==> config.mk <==
export PLATFORM = ihp-sg13g2
export DESIGN_NAME = adc_mod_multi_flat
export DESIGN_NICKNAME = d
export VERILOG_FILES = /design/src/rtl/adc_mod_multi_pkg.sv /design/src/rtl/adc_mod_multi_if.sv /design/src/rtl/adc_mod_multi_lane.sv /design/src/rtl/adc_mod_multi.sv /design/src/flat_wrapper.sv
export SDC_FILE = /design/constraint.sdc
export NUM_CORES = 2
export LEC_CHECK = 0
export BUFFER_PORTS_ARGS = -buffer_cell sg13g2_buf_4
export CORE_MARGIN = 22
export CORE_UTILIZATION = 50
export CTS_CLUSTER_DIAMETER = 50
export DETAILED_ROUTE_END_ITERATION = 7
export PLACE_DENSITY_LB_ADDON = 0.1
export SLEW_MARGIN = 40
export SYNTH_ARGS = -nofsm -noshare
export SYNTH_HDL_FRONTEND = slang
export SYNTH_HIERARCHICAL = 1
export SYNTH_SLANG_ARGS = --single-unit
==> constraint.sdc <==
create_clock -name clk -period 5 [get_ports clk]
set_input_delay 0.25 -clock clk [delete_from_list [all_inputs] [get_ports clk]]
set_output_delay 0.25 -clock clk [all_outputs]
set_load 0.1 [all_outputs]
==> src/rtl/adc_mod_multi_pkg.sv <==
`default_nettype none
// ============================================================================
// Package : adc_mod_pkg
// Brief   : Field offsets, lane modes and saturation helper for adc_mod_multi.
// Revision: 1.0 - initial release
// ============================================================================
package adc_mod_pkg;

    localparam logic [1:0] FLD_CENTER = 2'd0;
    localparam logic [1:0] FLD_KF     = 2'd1;
    localparam logic [1:0] FLD_CHSEL  = 2'd2;
    localparam logic [1:0] FLD_MODE   = 2'd3;

    localparam logic MODE_WRAP = 1'b0;
    localparam logic MODE_SAT  = 1'b1;

    // Clamp a signed sum into the unsigned 32-bit range.
    function automatic logic [31:0] sat_u32(input logic signed [63:0] x);
        logic [31:0] r;
        if (x < 64'sd0)
            r = 32'h0000_0000;
        else if (x > 64'sh0000_0000_FFFF_FFFF)
            r = 32'hFFFF_FFFF;
        else
            r = x[31:0];
        return r;
    endfunction

endpackage
`default_nettype wire

==> src/rtl/adc_mod_multi_if.sv <==
`default_nettype none
// ============================================================================
// Interface: adc_mod_multi_if
// Brief    : Parameter-write, ADC sample and modulation-output bundle.
// Revision : 1.0 - initial release
// ============================================================================
interface adc_mod_multi_if #(
    parameter int ADC_WIDTH = 12,
    parameter int NUM_CH    = 2,
    parameter int NUM_OUT   = 2
);
    localparam int c_AW = $clog2(NUM_OUT) + 2;

    logic                          param_wen;
    logic [c_AW-1:0]               param_addr;
    logic [31:0]                   param_wdata;
    logic                          param_commit;
    logic                          en;
    logic                          adc_valid;
    logic [NUM_CH*ADC_WIDTH-1:0]   adc_data;
    logic                          mod_valid;
    logic [NUM_OUT*32-1:0]         mod_out;

    modport master (
        output param_wen, param_addr, param_wdata, param_commit,
        output en, adc_valid, adc_data,
        input  mod_valid, mod_out
    );

    modport slave (
        input  param_wen, param_addr, param_wdata, param_commit,
        input  en, adc_valid, adc_data,
        output mod_valid, mod_out
    );
endinterface
`default_nettype wire

==> src/rtl/adc_mod_multi_lane.sv <==
`default_nettype none
// ============================================================================
// Module  : adc_mod_lane
// Brief   : One modulation lane: active parameters plus the S1..S3 pipeline.
// Revision: 1.0 - initial release
// ============================================================================
module adc_mod_lane
    import adc_mod_pkg::*;
#(
    parameter int ADC_WIDTH = 12,
    parameter int NUM_CH    = 2,
    parameter int KF_SHIFT  = 11,
    parameter int CH_W      = 1
) (
    input  wire logic                        clk,
    input  wire logic                        rstn,
    input  wire logic                        i_en,
    input  wire logic                        i_commit,
    input  wire logic [31:0]                 i_sh_center,
    input  wire logic [31:0]                 i_sh_kf,
    input  wire logic [CH_W-1:0]             i_sh_ch,
    input  wire logic                        i_sh_ch_inv,
    input  wire logic                        i_sh_mode,
    input  wire logic                        i_acc,
    input  wire logic                        i_v1,
    input  wire logic                        i_v2,
    input  wire logic                        i_v3,
    input  wire logic [NUM_CH*ADC_WIDTH-1:0] i_adc_data,
    output logic      [31:0]                 o_mod
);
    localparam int c_PW   = ADC_WIDTH + 33;
    localparam int c_SUMW = c_PW + 1;

    logic [31:0]            r_center, r_kf;
    logic [CH_W-1:0]        r_ch;
    logic                   r_ch_inv, r_mode;

    logic signed [ADC_WIDTH-1:0] r_s1;
    logic [31:0]            r_s1_kf, r_s1_center, r_s2_center;
    logic                   r_s1_mode, r_s2_mode, r_s3_mode;
    logic signed [c_PW-1:0] r_p;
    logic signed [c_SUMW-1:0] r_sum;
    logic [31:0]            r_mod;

    logic [ADC_WIDTH-1:0]        w_raw;
    logic signed [ADC_WIDTH-1:0] w_s;
    logic signed [c_PW-1:0]      w_a, w_b, w_d;
    logic signed [c_SUMW-1:0]    w_sum;
    logic [31:0]                 w_word;

    always_comb begin
        w_raw = '0;
        for (int c = 0; c < NUM_CH; c++) begin
            if (r_ch == CH_W'(c))
                w_raw = i_adc_data[c*ADC_WIDTH +: ADC_WIDTH];
        end
    end

    // Offset-binary to two's complement is an MSB flip.
    assign w_s    = r_ch_inv ? '0 : $signed({~w_raw[ADC_WIDTH-1], w_raw[ADC_WIDTH-2:0]});
    assign w_a    = c_PW'(r_s1);
    assign w_b    = c_PW'($signed({1'b0, r_s1_kf}));
    assign w_d    = r_p >>> KF_SHIFT;
    assign w_sum  = c_SUMW'(w_d) + $signed({{(c_SUMW-32){1'b0}}, r_s2_center});
    assign w_word = (r_s3_mode == MODE_SAT) ? sat_u32(64'(r_sum)) : r_sum[31:0];

    always_ff @(posedge clk) begin
        if (!rstn) begin
            r_center    <= '0;
            r_kf        <= '0;
            r_ch        <= '0;
            r_ch_inv    <= 1'b0;
            r_mode      <= MODE_WRAP;
            r_s1        <= '0;
            r_s1_kf     <= '0;
            r_s1_center <= '0;
            r_s1_mode   <= 1'b0;
            r_p         <= '0;
            r_s2_center <= '0;
            r_s2_mode   <= 1'b0;
            r_sum       <= '0;
            r_s3_mode   <= 1'b0;
            r_mod       <= '0;
        end else begin
            if (i_commit) begin
                r_center <= i_sh_center;
                r_kf     <= i_sh_kf;
                r_ch     <= i_sh_ch;
                r_ch_inv <= i_sh_ch_inv;
                r_mode   <= i_sh_mode;
            end
            // Parameters ride with the sample so a later commit cannot disturb it.
            if (i_acc) begin
                r_s1        <= w_s;
                r_s1_kf     <= r_kf;
                r_s1_center <= r_center;
                r_s1_mode   <= r_mode;
            end
            if (i_v1) begin
                r_p         <= w_a * w_b;
                r_s2_center <= r_s1_center;
                r_s2_mode   <= r_s1_mode;
            end
            if (i_v2) begin
                r_sum     <= w_sum;
                r_s3_mode <= r_s2_mode;
            end
            if (!i_en)
                r_mod <= '0;
            else if (i_v3)
                r_mod <= w_word;
        end
    end

    assign o_mod = r_mod;

endmodule
`default_nettype wire

==> src/rtl/adc_mod_multi.sv <==
`default_nettype none
// ============================================================================
// Module  : adc_mod_multi
// Brief   : Multi-channel ADC to multi-lane DDS modulation words, double-buffered.
// Revision: 1.0 - initial release
// ============================================================================
module adc_mod_multi
    import adc_mod_pkg::*;
#(
    parameter int ADC_WIDTH = 12,
    parameter int NUM_CH    = 2,
    parameter int NUM_OUT   = 2,
    parameter int KF_SHIFT  = 11
) (
    input  wire logic      clk,
    input  wire logic      rstn,
    adc_mod_multi_if.slave bus
);
    localparam int c_AW  = $clog2(NUM_OUT) + 2;
    localparam int c_CHW = (NUM_CH > 1) ? $clog2(NUM_CH) : 1;

    logic r_v1, r_v2, r_v3, r_mod_valid;
    logic w_acc;

    assign w_acc = bus.adc_valid & bus.en;

    always_ff @(posedge clk) begin
        if (!rstn) begin
            r_v1        <= 1'b0;
            r_v2        <= 1'b0;
            r_v3        <= 1'b0;
            r_mod_valid <= 1'b0;
        end else begin
            r_v1        <= w_acc;
            r_v2        <= r_v1 & bus.en;
            r_v3        <= r_v2 & bus.en;
            r_mod_valid <= r_v3 & bus.en;
        end
    end

    assign bus.mod_valid = r_mod_valid;

    for (genvar k = 0; k < NUM_OUT; k++) begin : g_lane
        logic [31:0]      r_sh_center, r_sh_kf;
        logic [c_CHW-1:0] r_sh_ch;
        logic             r_sh_inv, r_sh_mode;
        logic             w_hit;
        logic [31:0]      w_mod;

        assign w_hit = bus.param_wen && ((bus.param_addr >> 2) == c_AW'(k));

        always_ff @(posedge clk) begin
            if (!rstn) begin
                r_sh_center <= '0;
                r_sh_kf     <= '0;
                r_sh_ch     <= '0;
                r_sh_inv    <= 1'b0;
                r_sh_mode   <= MODE_WRAP;
            end else if (w_hit) begin
                case (bus.param_addr[1:0])
                    FLD_CENTER: r_sh_center <= bus.param_wdata;
                    FLD_KF:     r_sh_kf     <= bus.param_wdata;
                    FLD_CHSEL: begin
                        r_sh_ch  <= bus.param_wdata[c_CHW-1:0];
                        r_sh_inv <= (bus.param_wdata >= 32'(NUM_CH));
                    end
                    FLD_MODE:   r_sh_mode   <= bus.param_wdata[0];
                    default: ;
                endcase
            end
        end

        adc_mod_lane #(
            .ADC_WIDTH (ADC_WIDTH),
            .NUM_CH    (NUM_CH),
            .KF_SHIFT  (KF_SHIFT),
            .CH_W      (c_CHW)
        ) u_lane (
            .clk         (clk),
            .rstn        (rstn),
            .i_en        (bus.en),
            .i_commit    (bus.param_commit),
            .i_sh_center (r_sh_center),
            .i_sh_kf     (r_sh_kf),
            .i_sh_ch     (r_sh_ch),
            .i_sh_ch_inv (r_sh_inv),
            .i_sh_mode   (r_sh_mode),
            .i_acc       (w_acc),
            .i_v1        (r_v1),
            .i_v2        (r_v2),
            .i_v3        (r_v3),
            .i_adc_data  (bus.adc_data),
            .o_mod       (w_mod)
        );

        assign bus.mod_out[k*32 +: 32] = w_mod;
    end

endmodule
`default_nettype wire

==> src/flat_wrapper.sv <==
// flat-port wrapper written by rule: the top's interface ports become plain ports
module adc_mod_multi_flat import adc_mod_pkg::*;
#(
    parameter int ADC_WIDTH = 12,
    parameter int NUM_CH    = 2,
    parameter int NUM_OUT   = 2,
    parameter int KF_SHIFT  = 11
)
  (clk, rstn, bus_param_wen, bus_param_addr, bus_param_wdata, bus_param_commit, bus_en, bus_adc_valid, bus_adc_data, bus_mod_valid, bus_mod_out);
  adc_mod_multi_if #(.ADC_WIDTH(ADC_WIDTH), .NUM_CH(NUM_CH), .NUM_OUT(NUM_OUT)) bus_i ();
  input  wire logic clk;
  input  wire logic rstn;
  input wire logic [$bits(bus_i.param_wen)-1:0] bus_param_wen;
  input wire logic [$bits(bus_i.param_addr)-1:0] bus_param_addr;
  input wire logic [$bits(bus_i.param_wdata)-1:0] bus_param_wdata;
  input wire logic [$bits(bus_i.param_commit)-1:0] bus_param_commit;
  input wire logic [$bits(bus_i.en)-1:0] bus_en;
  input wire logic [$bits(bus_i.adc_valid)-1:0] bus_adc_valid;
  input wire logic [$bits(bus_i.adc_data)-1:0] bus_adc_data;
  output wire logic [$bits(bus_i.mod_valid)-1:0] bus_mod_valid;
  output wire logic [$bits(bus_i.mod_out)-1:0] bus_mod_out;
  assign bus_i.param_wen = bus_param_wen;
  assign bus_i.param_addr = bus_param_addr;
  assign bus_i.param_wdata = bus_param_wdata;
  assign bus_i.param_commit = bus_param_commit;
  assign bus_i.en = bus_en;
  assign bus_i.adc_valid = bus_adc_valid;
  assign bus_i.adc_data = bus_adc_data;
  assign bus_mod_valid = bus_i.mod_valid;
  assign bus_mod_out = bus_i.mod_out;
  adc_mod_multi #(.ADC_WIDTH(ADC_WIDTH), .NUM_CH(NUM_CH), .NUM_OUT(NUM_OUT), .KF_SHIFT(KF_SHIFT)) u_core (.clk(clk), .rstn(rstn), .bus(bus_i));
endmodule
Word-level counts from Yosys, hierarchy flattened --
Index checks and enable logic that the tools add are counted.
Word-level totals: input bits 65, word-level logic and storage cells 85, register bits after elaboration 718, output and inout bits 65
Cells by class: eq/ne operators 3, reduce and logical (&&, ||, !) cells 13, bitwise operators 6, $mul 2, magnitude comparators 5, multiplexer cells 10, add/subtract/negate cells 2
Operator list (number):
- two-way mux 32 bit | 6
- multiplier 12 x 33 -> 45 bit | 2
- adder 34 x 33 -> 35 bit | 2
- > comparator 35 x 33 -> 1 bit, second input constant | 2
- < comparator 35 x 1 -> 1 bit, second input constant | 2
- two-way mux 12 bit | 4
- >= comparator 32 x 2 -> 1 bit, second input constant | 1
- AND reduction 2 bit | 9
- AND 1 bit | 4
- equality test 2 bit, second input constant | 2
- logical NOT 3 bit | 1
- equality test 2 x 1 -> 1 bit, second input constant | 1
- logical AND 1 bit | 2
- logical NOT 2 bit | 1
- inverter 1 bit | 2

Longest topological paths before layout --
word-level depth 4, gate-level depth with buffers 37

Cells and area by module --
The synthesis kept the hierarchy.
Modules (own cells, without submodules):
- adc_mod_lane at u_core.g_lane[0].u_lane | sequential area each 13618.9 um2, cells an instance 4162, area an instance 55236.7 um2, times used 1
- adc_mod_lane at u_core.g_lane[1].u_lane | sequential area each 13618.9 um2, cells an instance 4358, area an instance 54035.1 um2, times used 1
- adc_mod_multi | sequential area each 6760.5 um2, cells an instance 585, area an instance 11361.8 um2, times used 1

Least setup slack after synthesis --
No wires, ideal clock.
kind flip-flop to flip-flop, start register u_core.g_lane[0].u_lane.r_s1_kf[5], end register u_core.g_lane[0].u_lane.r_p[40], path buffers 6, setup slack 0.914 ns, cell stages (with the launch flop) 35, arrival 3.969 ns, data required time 4.883 ns, library setup time 0.117 ns, cells stage by stage dfrbpq_1 > buf_8 > buf_8 > nand4_1 > o21ai_1 > xnor2_1 > xnor2_1 > nand3_1 > buf_4 > a221oi_1 > buf_4 > nand3_1 > nand4_1 > nand4_1 > xnor2_1 > mux2_1 > or3_1 > a221oi_1 > nor4_2 > a221oi_1 > buf_4 > a21oi_2 > nor2_2 > o21ai_1 > buf_4 > a221oi_1 > nor2_2 > o21ai_1 > a21o_2 > a21oi_2 > o21ai_1 > a22oi_1 > xnor2_1 > mux2_1 > and2_1
Between the ends: word-level cells in the longest chain between the ends 1
Ends and longest elaborated chain:
- start, declared | line adc_mod_multi_lane.sv:39 | logic [31:0] r_s1_kf, r_s1_center, r_s2_center;
- start signal, assigned | line adc_mod_multi_lane.sv:95 | r_s1_kf <= r_kf;
- multiplier 12 x 33 -> 45 bit | line adc_mod_multi_lane.sv:100 | r_p <= w_a * w_b;
- end signal, assigned | line adc_mod_multi_lane.sv:100
- end, declared | line adc_mod_multi_lane.sv:41 | logic signed [c_PW-1:0] r_p;
Every way passes these cells. A chain may end at the register's enable or synchronous reset.

Worst setup path after layout --
start register u_core.g_lane[0].u_lane.r_s1[8], end register u_core.g_lane[0].u_lane.r_p[39]
Between the ends: word-level cells in the longest chain between the ends 1
Ends and longest elaborated chain:
- start, declared | line adc_mod_multi_lane.sv:38 | logic signed [ADC_WIDTH-1:0] r_s1;
- start signal, assigned | line adc_mod_multi_lane.sv:94 | r_s1 <= w_s;
- multiplier 12 x 33 -> 45 bit | line adc_mod_multi_lane.sv:100
Every way passes these cells.

==> flow_metrics.py <==
metrics = {
    "run_status": {
        "status": "finished with violations",
        "violations": "max-fanout violations",
    },
    "die": {
        "coreArea_mm2": 0.239,
        "fp.dieH_um": 535,
        "start_util_pct": 50.4,
        "taps": 0,
        "die_w_um": 535,
        "pin_count": 130,
        "dieArea_mm2": 0.286,
        "placementRows": 129,
    },
    "global_routing": {
        "grt-ovfl-total": 0,
        "grt_pass1_vias": 58366,
        "antenna_found_initial": 0,
        "grt_usage_pct": 11.1,
        "grt_pass1_wl_mm": 388,
        "grt_max_degree": 17,
    },
    "routing": {
        "routed_wl_mm": 253,
        "vias_per_cell": 5.82,
        "drc_errors": 0,
        "drtIter0Drc": 2767,
        "vias": 59253,
        "dr.pass1.iters": 5,
        "ant_nets": 0,
        "wl_per_cell_um": 24.9,
    },
    "logic_synthesis": {
        "syn_inst": 9105,
        "ys_seq_elements": 694,
        "syn_area_mm2": 0.121,
        "ys_top_cells_by_area": "dfrbpq_1 (28%), xnor2_1 (13%), nand2_1 (9.1%)",
        "synth_top_area_share_pct": 28.2,
        "seq_area_frac_synth_pct": 28.2,
        "yosys_warnings": 6,
        "synth.distinct_cells": 45,
        "synth_top_area_cell": "dfrbpq_1",
        "syn_area_per_cell_um2": 13.2,
    },
    "flow_run": {
        "maxCapViolCount": 0,
    },
    "layout": {
        "regMostFlops": "u_core/g_lane.u_lane/r_sum",
        "drive_gt1_share_pct": 6.19,
        "nets": 10161,
        "fin_area_mm2": 0.133,
        "final_cells": 10173,
        "antenna_cells": 0,
        "area_growth_pct": 10.5,
        "largestRegisters": "u_core/g_lane.u_lane/r_sum: 70 flops, u_core/g_lane.u_lane/r_p: 66 flops",
        "fin_util_pct": 55.7,
        "largest_reg_flops": 70,
    },
    "placed_design": {
        "io_buffers": 129,
        "dpl.hpwl_mm": 206,
        "placed_cell_area_mm2": 0.123,
        "dp_cells": 9797,
        "gp_congestion": 0.514,
    },
    "timing": {
        "post-route-min-period_ps": 4680,
        "post-route-period-util_pct": 93.6,
        "final.setup_skew_ps": 20.5,
        "fmax_mhz": 214,
        "tightest_slew_ps": 446,
        "tns_ps": 0,
        "setup_viol": 0,
        "drv_fanout": 1,
        "slew_violations": 0,
        "hold_violations": 0,
        "slew_headroom_pct": 82.2,
    },
    "power_and_ir_drop": {
        "p_total_uw": 16300,
        "powerDensity_mw_per_mm2": 122,
        "leakage_uw": 7.30,
        "ir_drop_mv": 8.58,
    },
    "cts": {
        "cts_buffers": 168,
        "cts_sinks": 694,
        "tritoncts": "done",
        "clk_pin_slew_worst_paths_ps": 20,
        "clk_latency_ps": 420,
        "cts_max_level": 5,
        "cts-root-buf": "buf_16",
        "cts_max_path_buffers": 4,
    },
    "worst_hold_path": {
        "min_path_type": "primary input to register",
    },
    "setup_path": {
        "slowest_delay_ps": 230,
        "rrSetupSlack_ps": 320,
        "worst_setup_path_end_kind": "register",
        "slowest_stage": "dfrbpq_1",
        "crit_type": "register to register",
        "required_ps": 5300,
        "worstPathArrival_ps": 4980,
        "start_kind": "register",
        "crit_path_max_fanout": 8,
    },
}
-- critical path: cells and delay by family (launching register included) --
kind	cells	cell delay [ps]
buffers and inverters	7	970
AO/OA/AOI/OAI	10	1420
flip-flops	1	230
XOR/XNOR	6	820
multiplexers	1	140
AND/OR/NAND/NOR	10	960
-- cells in the final DEF (no fill, tap or decap), types with 28 or more instances in the layout --
| master | n |
|---|---|
| dfrbpq_1 | 677 |
| tiehi | 694 |
| xnor2_1 | 1066 |
| a22oi_1 | 156 |
| buf_4 | 140 |
| nand2_2 | 48 |
| nand3_1 | 135 |
| buf_1 | 711 |
| xor2_1 | 353 |
| nand4_1 | 102 |
| nor3_1 | 63 |
| buf_2 | 100 |
| inv_1 | 198 |
| buf_16 | 185 |
| nor2_1 | 543 |
| o21ai_1 | 772 |
| nand2_1 | 1505 |
| nor2b_1 | 182 |
| a21o_1 | 122 |
| and2_1 | 491 |
| or2_1 | 201 |
| or3_1 | 28 |
| a21oi_1 | 761 |
| mux2_1 | 277 |
| a221oi_1 | 61 |
| buf_8 | 30 |
| nand2b_1 | 353 |
-- area by class of cell --
type                       instances  area (µm²)
fill                           13675      106000
multi-input combinational       7369       75400
sequential                       694       34000
timing repair buffer             991        8910
clock buffer                     194        8600
tie                              694        5040
inverter                         178         974
clock inverter                    53         372
-- metal layers --
metal,track usage (%),vias up,wire [µm]
Metal1,-,31591,-
Metal2,25.5,26517,128000
Metal3,19.3,1139,118000
Metal4,0.102,6,6750
Metal5,0,-,82
-- kinds of logic (layout without fill, tap and decap cells) --
logic type	after synthesis	in the layout	share of synthesized area [%]
other cells	3	694	0.0180
xor+xnor	1419	1419	17.1
simple gates	3772	3772	26.0
compound gates	1900	1900	15.3
buf+inv	1039	1416	9.31
mux	278	278	4.18
flops	694	694	28.2
-- power breakdown --
group,internal (µW),switching (µW)
combinational,301,534
sequential,7600,37.7
clock,5550,2260
-- Yosys cell counts, drive strengths merged --
| library cell | n |
|---|---|
| nand3 | 135 |
| nor4 | 23 |
| o21ai | 772 |
| nand2 | 1553 |
| nand3b | 16 |
| and2 | 492 |
| xor2 | 353 |
| nor3 | 66 |
| a21o | 126 |
| nand2b | 359 |
| a22oi | 156 |
| tiehi | 3 |
| a221oi | 61 |
| or3 | 31 |
| nand4 | 102 |
| a21oi | 785 |
| and4 | 13 |
| mux2 | 278 |
| or2 | 206 |
| nor2b | 191 |
| nor2 | 557 |
| dfrbpq | 694 |
| xnor2 | 1066 |
| inv | 178 |
| buf | 861 |
| or4 | 2 |
| and3 | 26 |
-- path summary, 6_finish.rpt --
check,startpoint,cells past startpoint,endpoint
setup / recovery,u_core/g_lane[0].u_lane/r_s1[8],34,u_core/g_lane[0].u_lane/r_p[39]
hold / removal,bus_param_wdata[31],3,u_core/g_lane[1].r_sh_kf[31]
setup reg to reg,u_core/g_lane[0].u_lane/r_s1[8],34,u_core/g_lane[0].u_lane/r_p[39]
hold reg to reg,u_core/g_lane[1].r_sh_kf[25],2,u_core/g_lane[1].u_lane/r_kf[25]
-- per-stage QoR --
stage,worst slack [ps],hold slack (ps)
2_1_floorplan,914,261
3_3_place_gp,123,280
3_5_place_dp,1.75,287
4_1_cts,44.2,2.60
5_1_grt,-63.8,5.26
6_report,322,83.0
-- what timing repair did --
item / CTS / global route
setup endpoints to repair: 1 / 19
pin swaps: 0 / 94
endpoints found under the hold margin: 31 / 0
setup buffers: 0 / 110
gates resized for setup: 1 / 72
hold buffers: 19 / 0
Power figures use the tool's default switching activity.
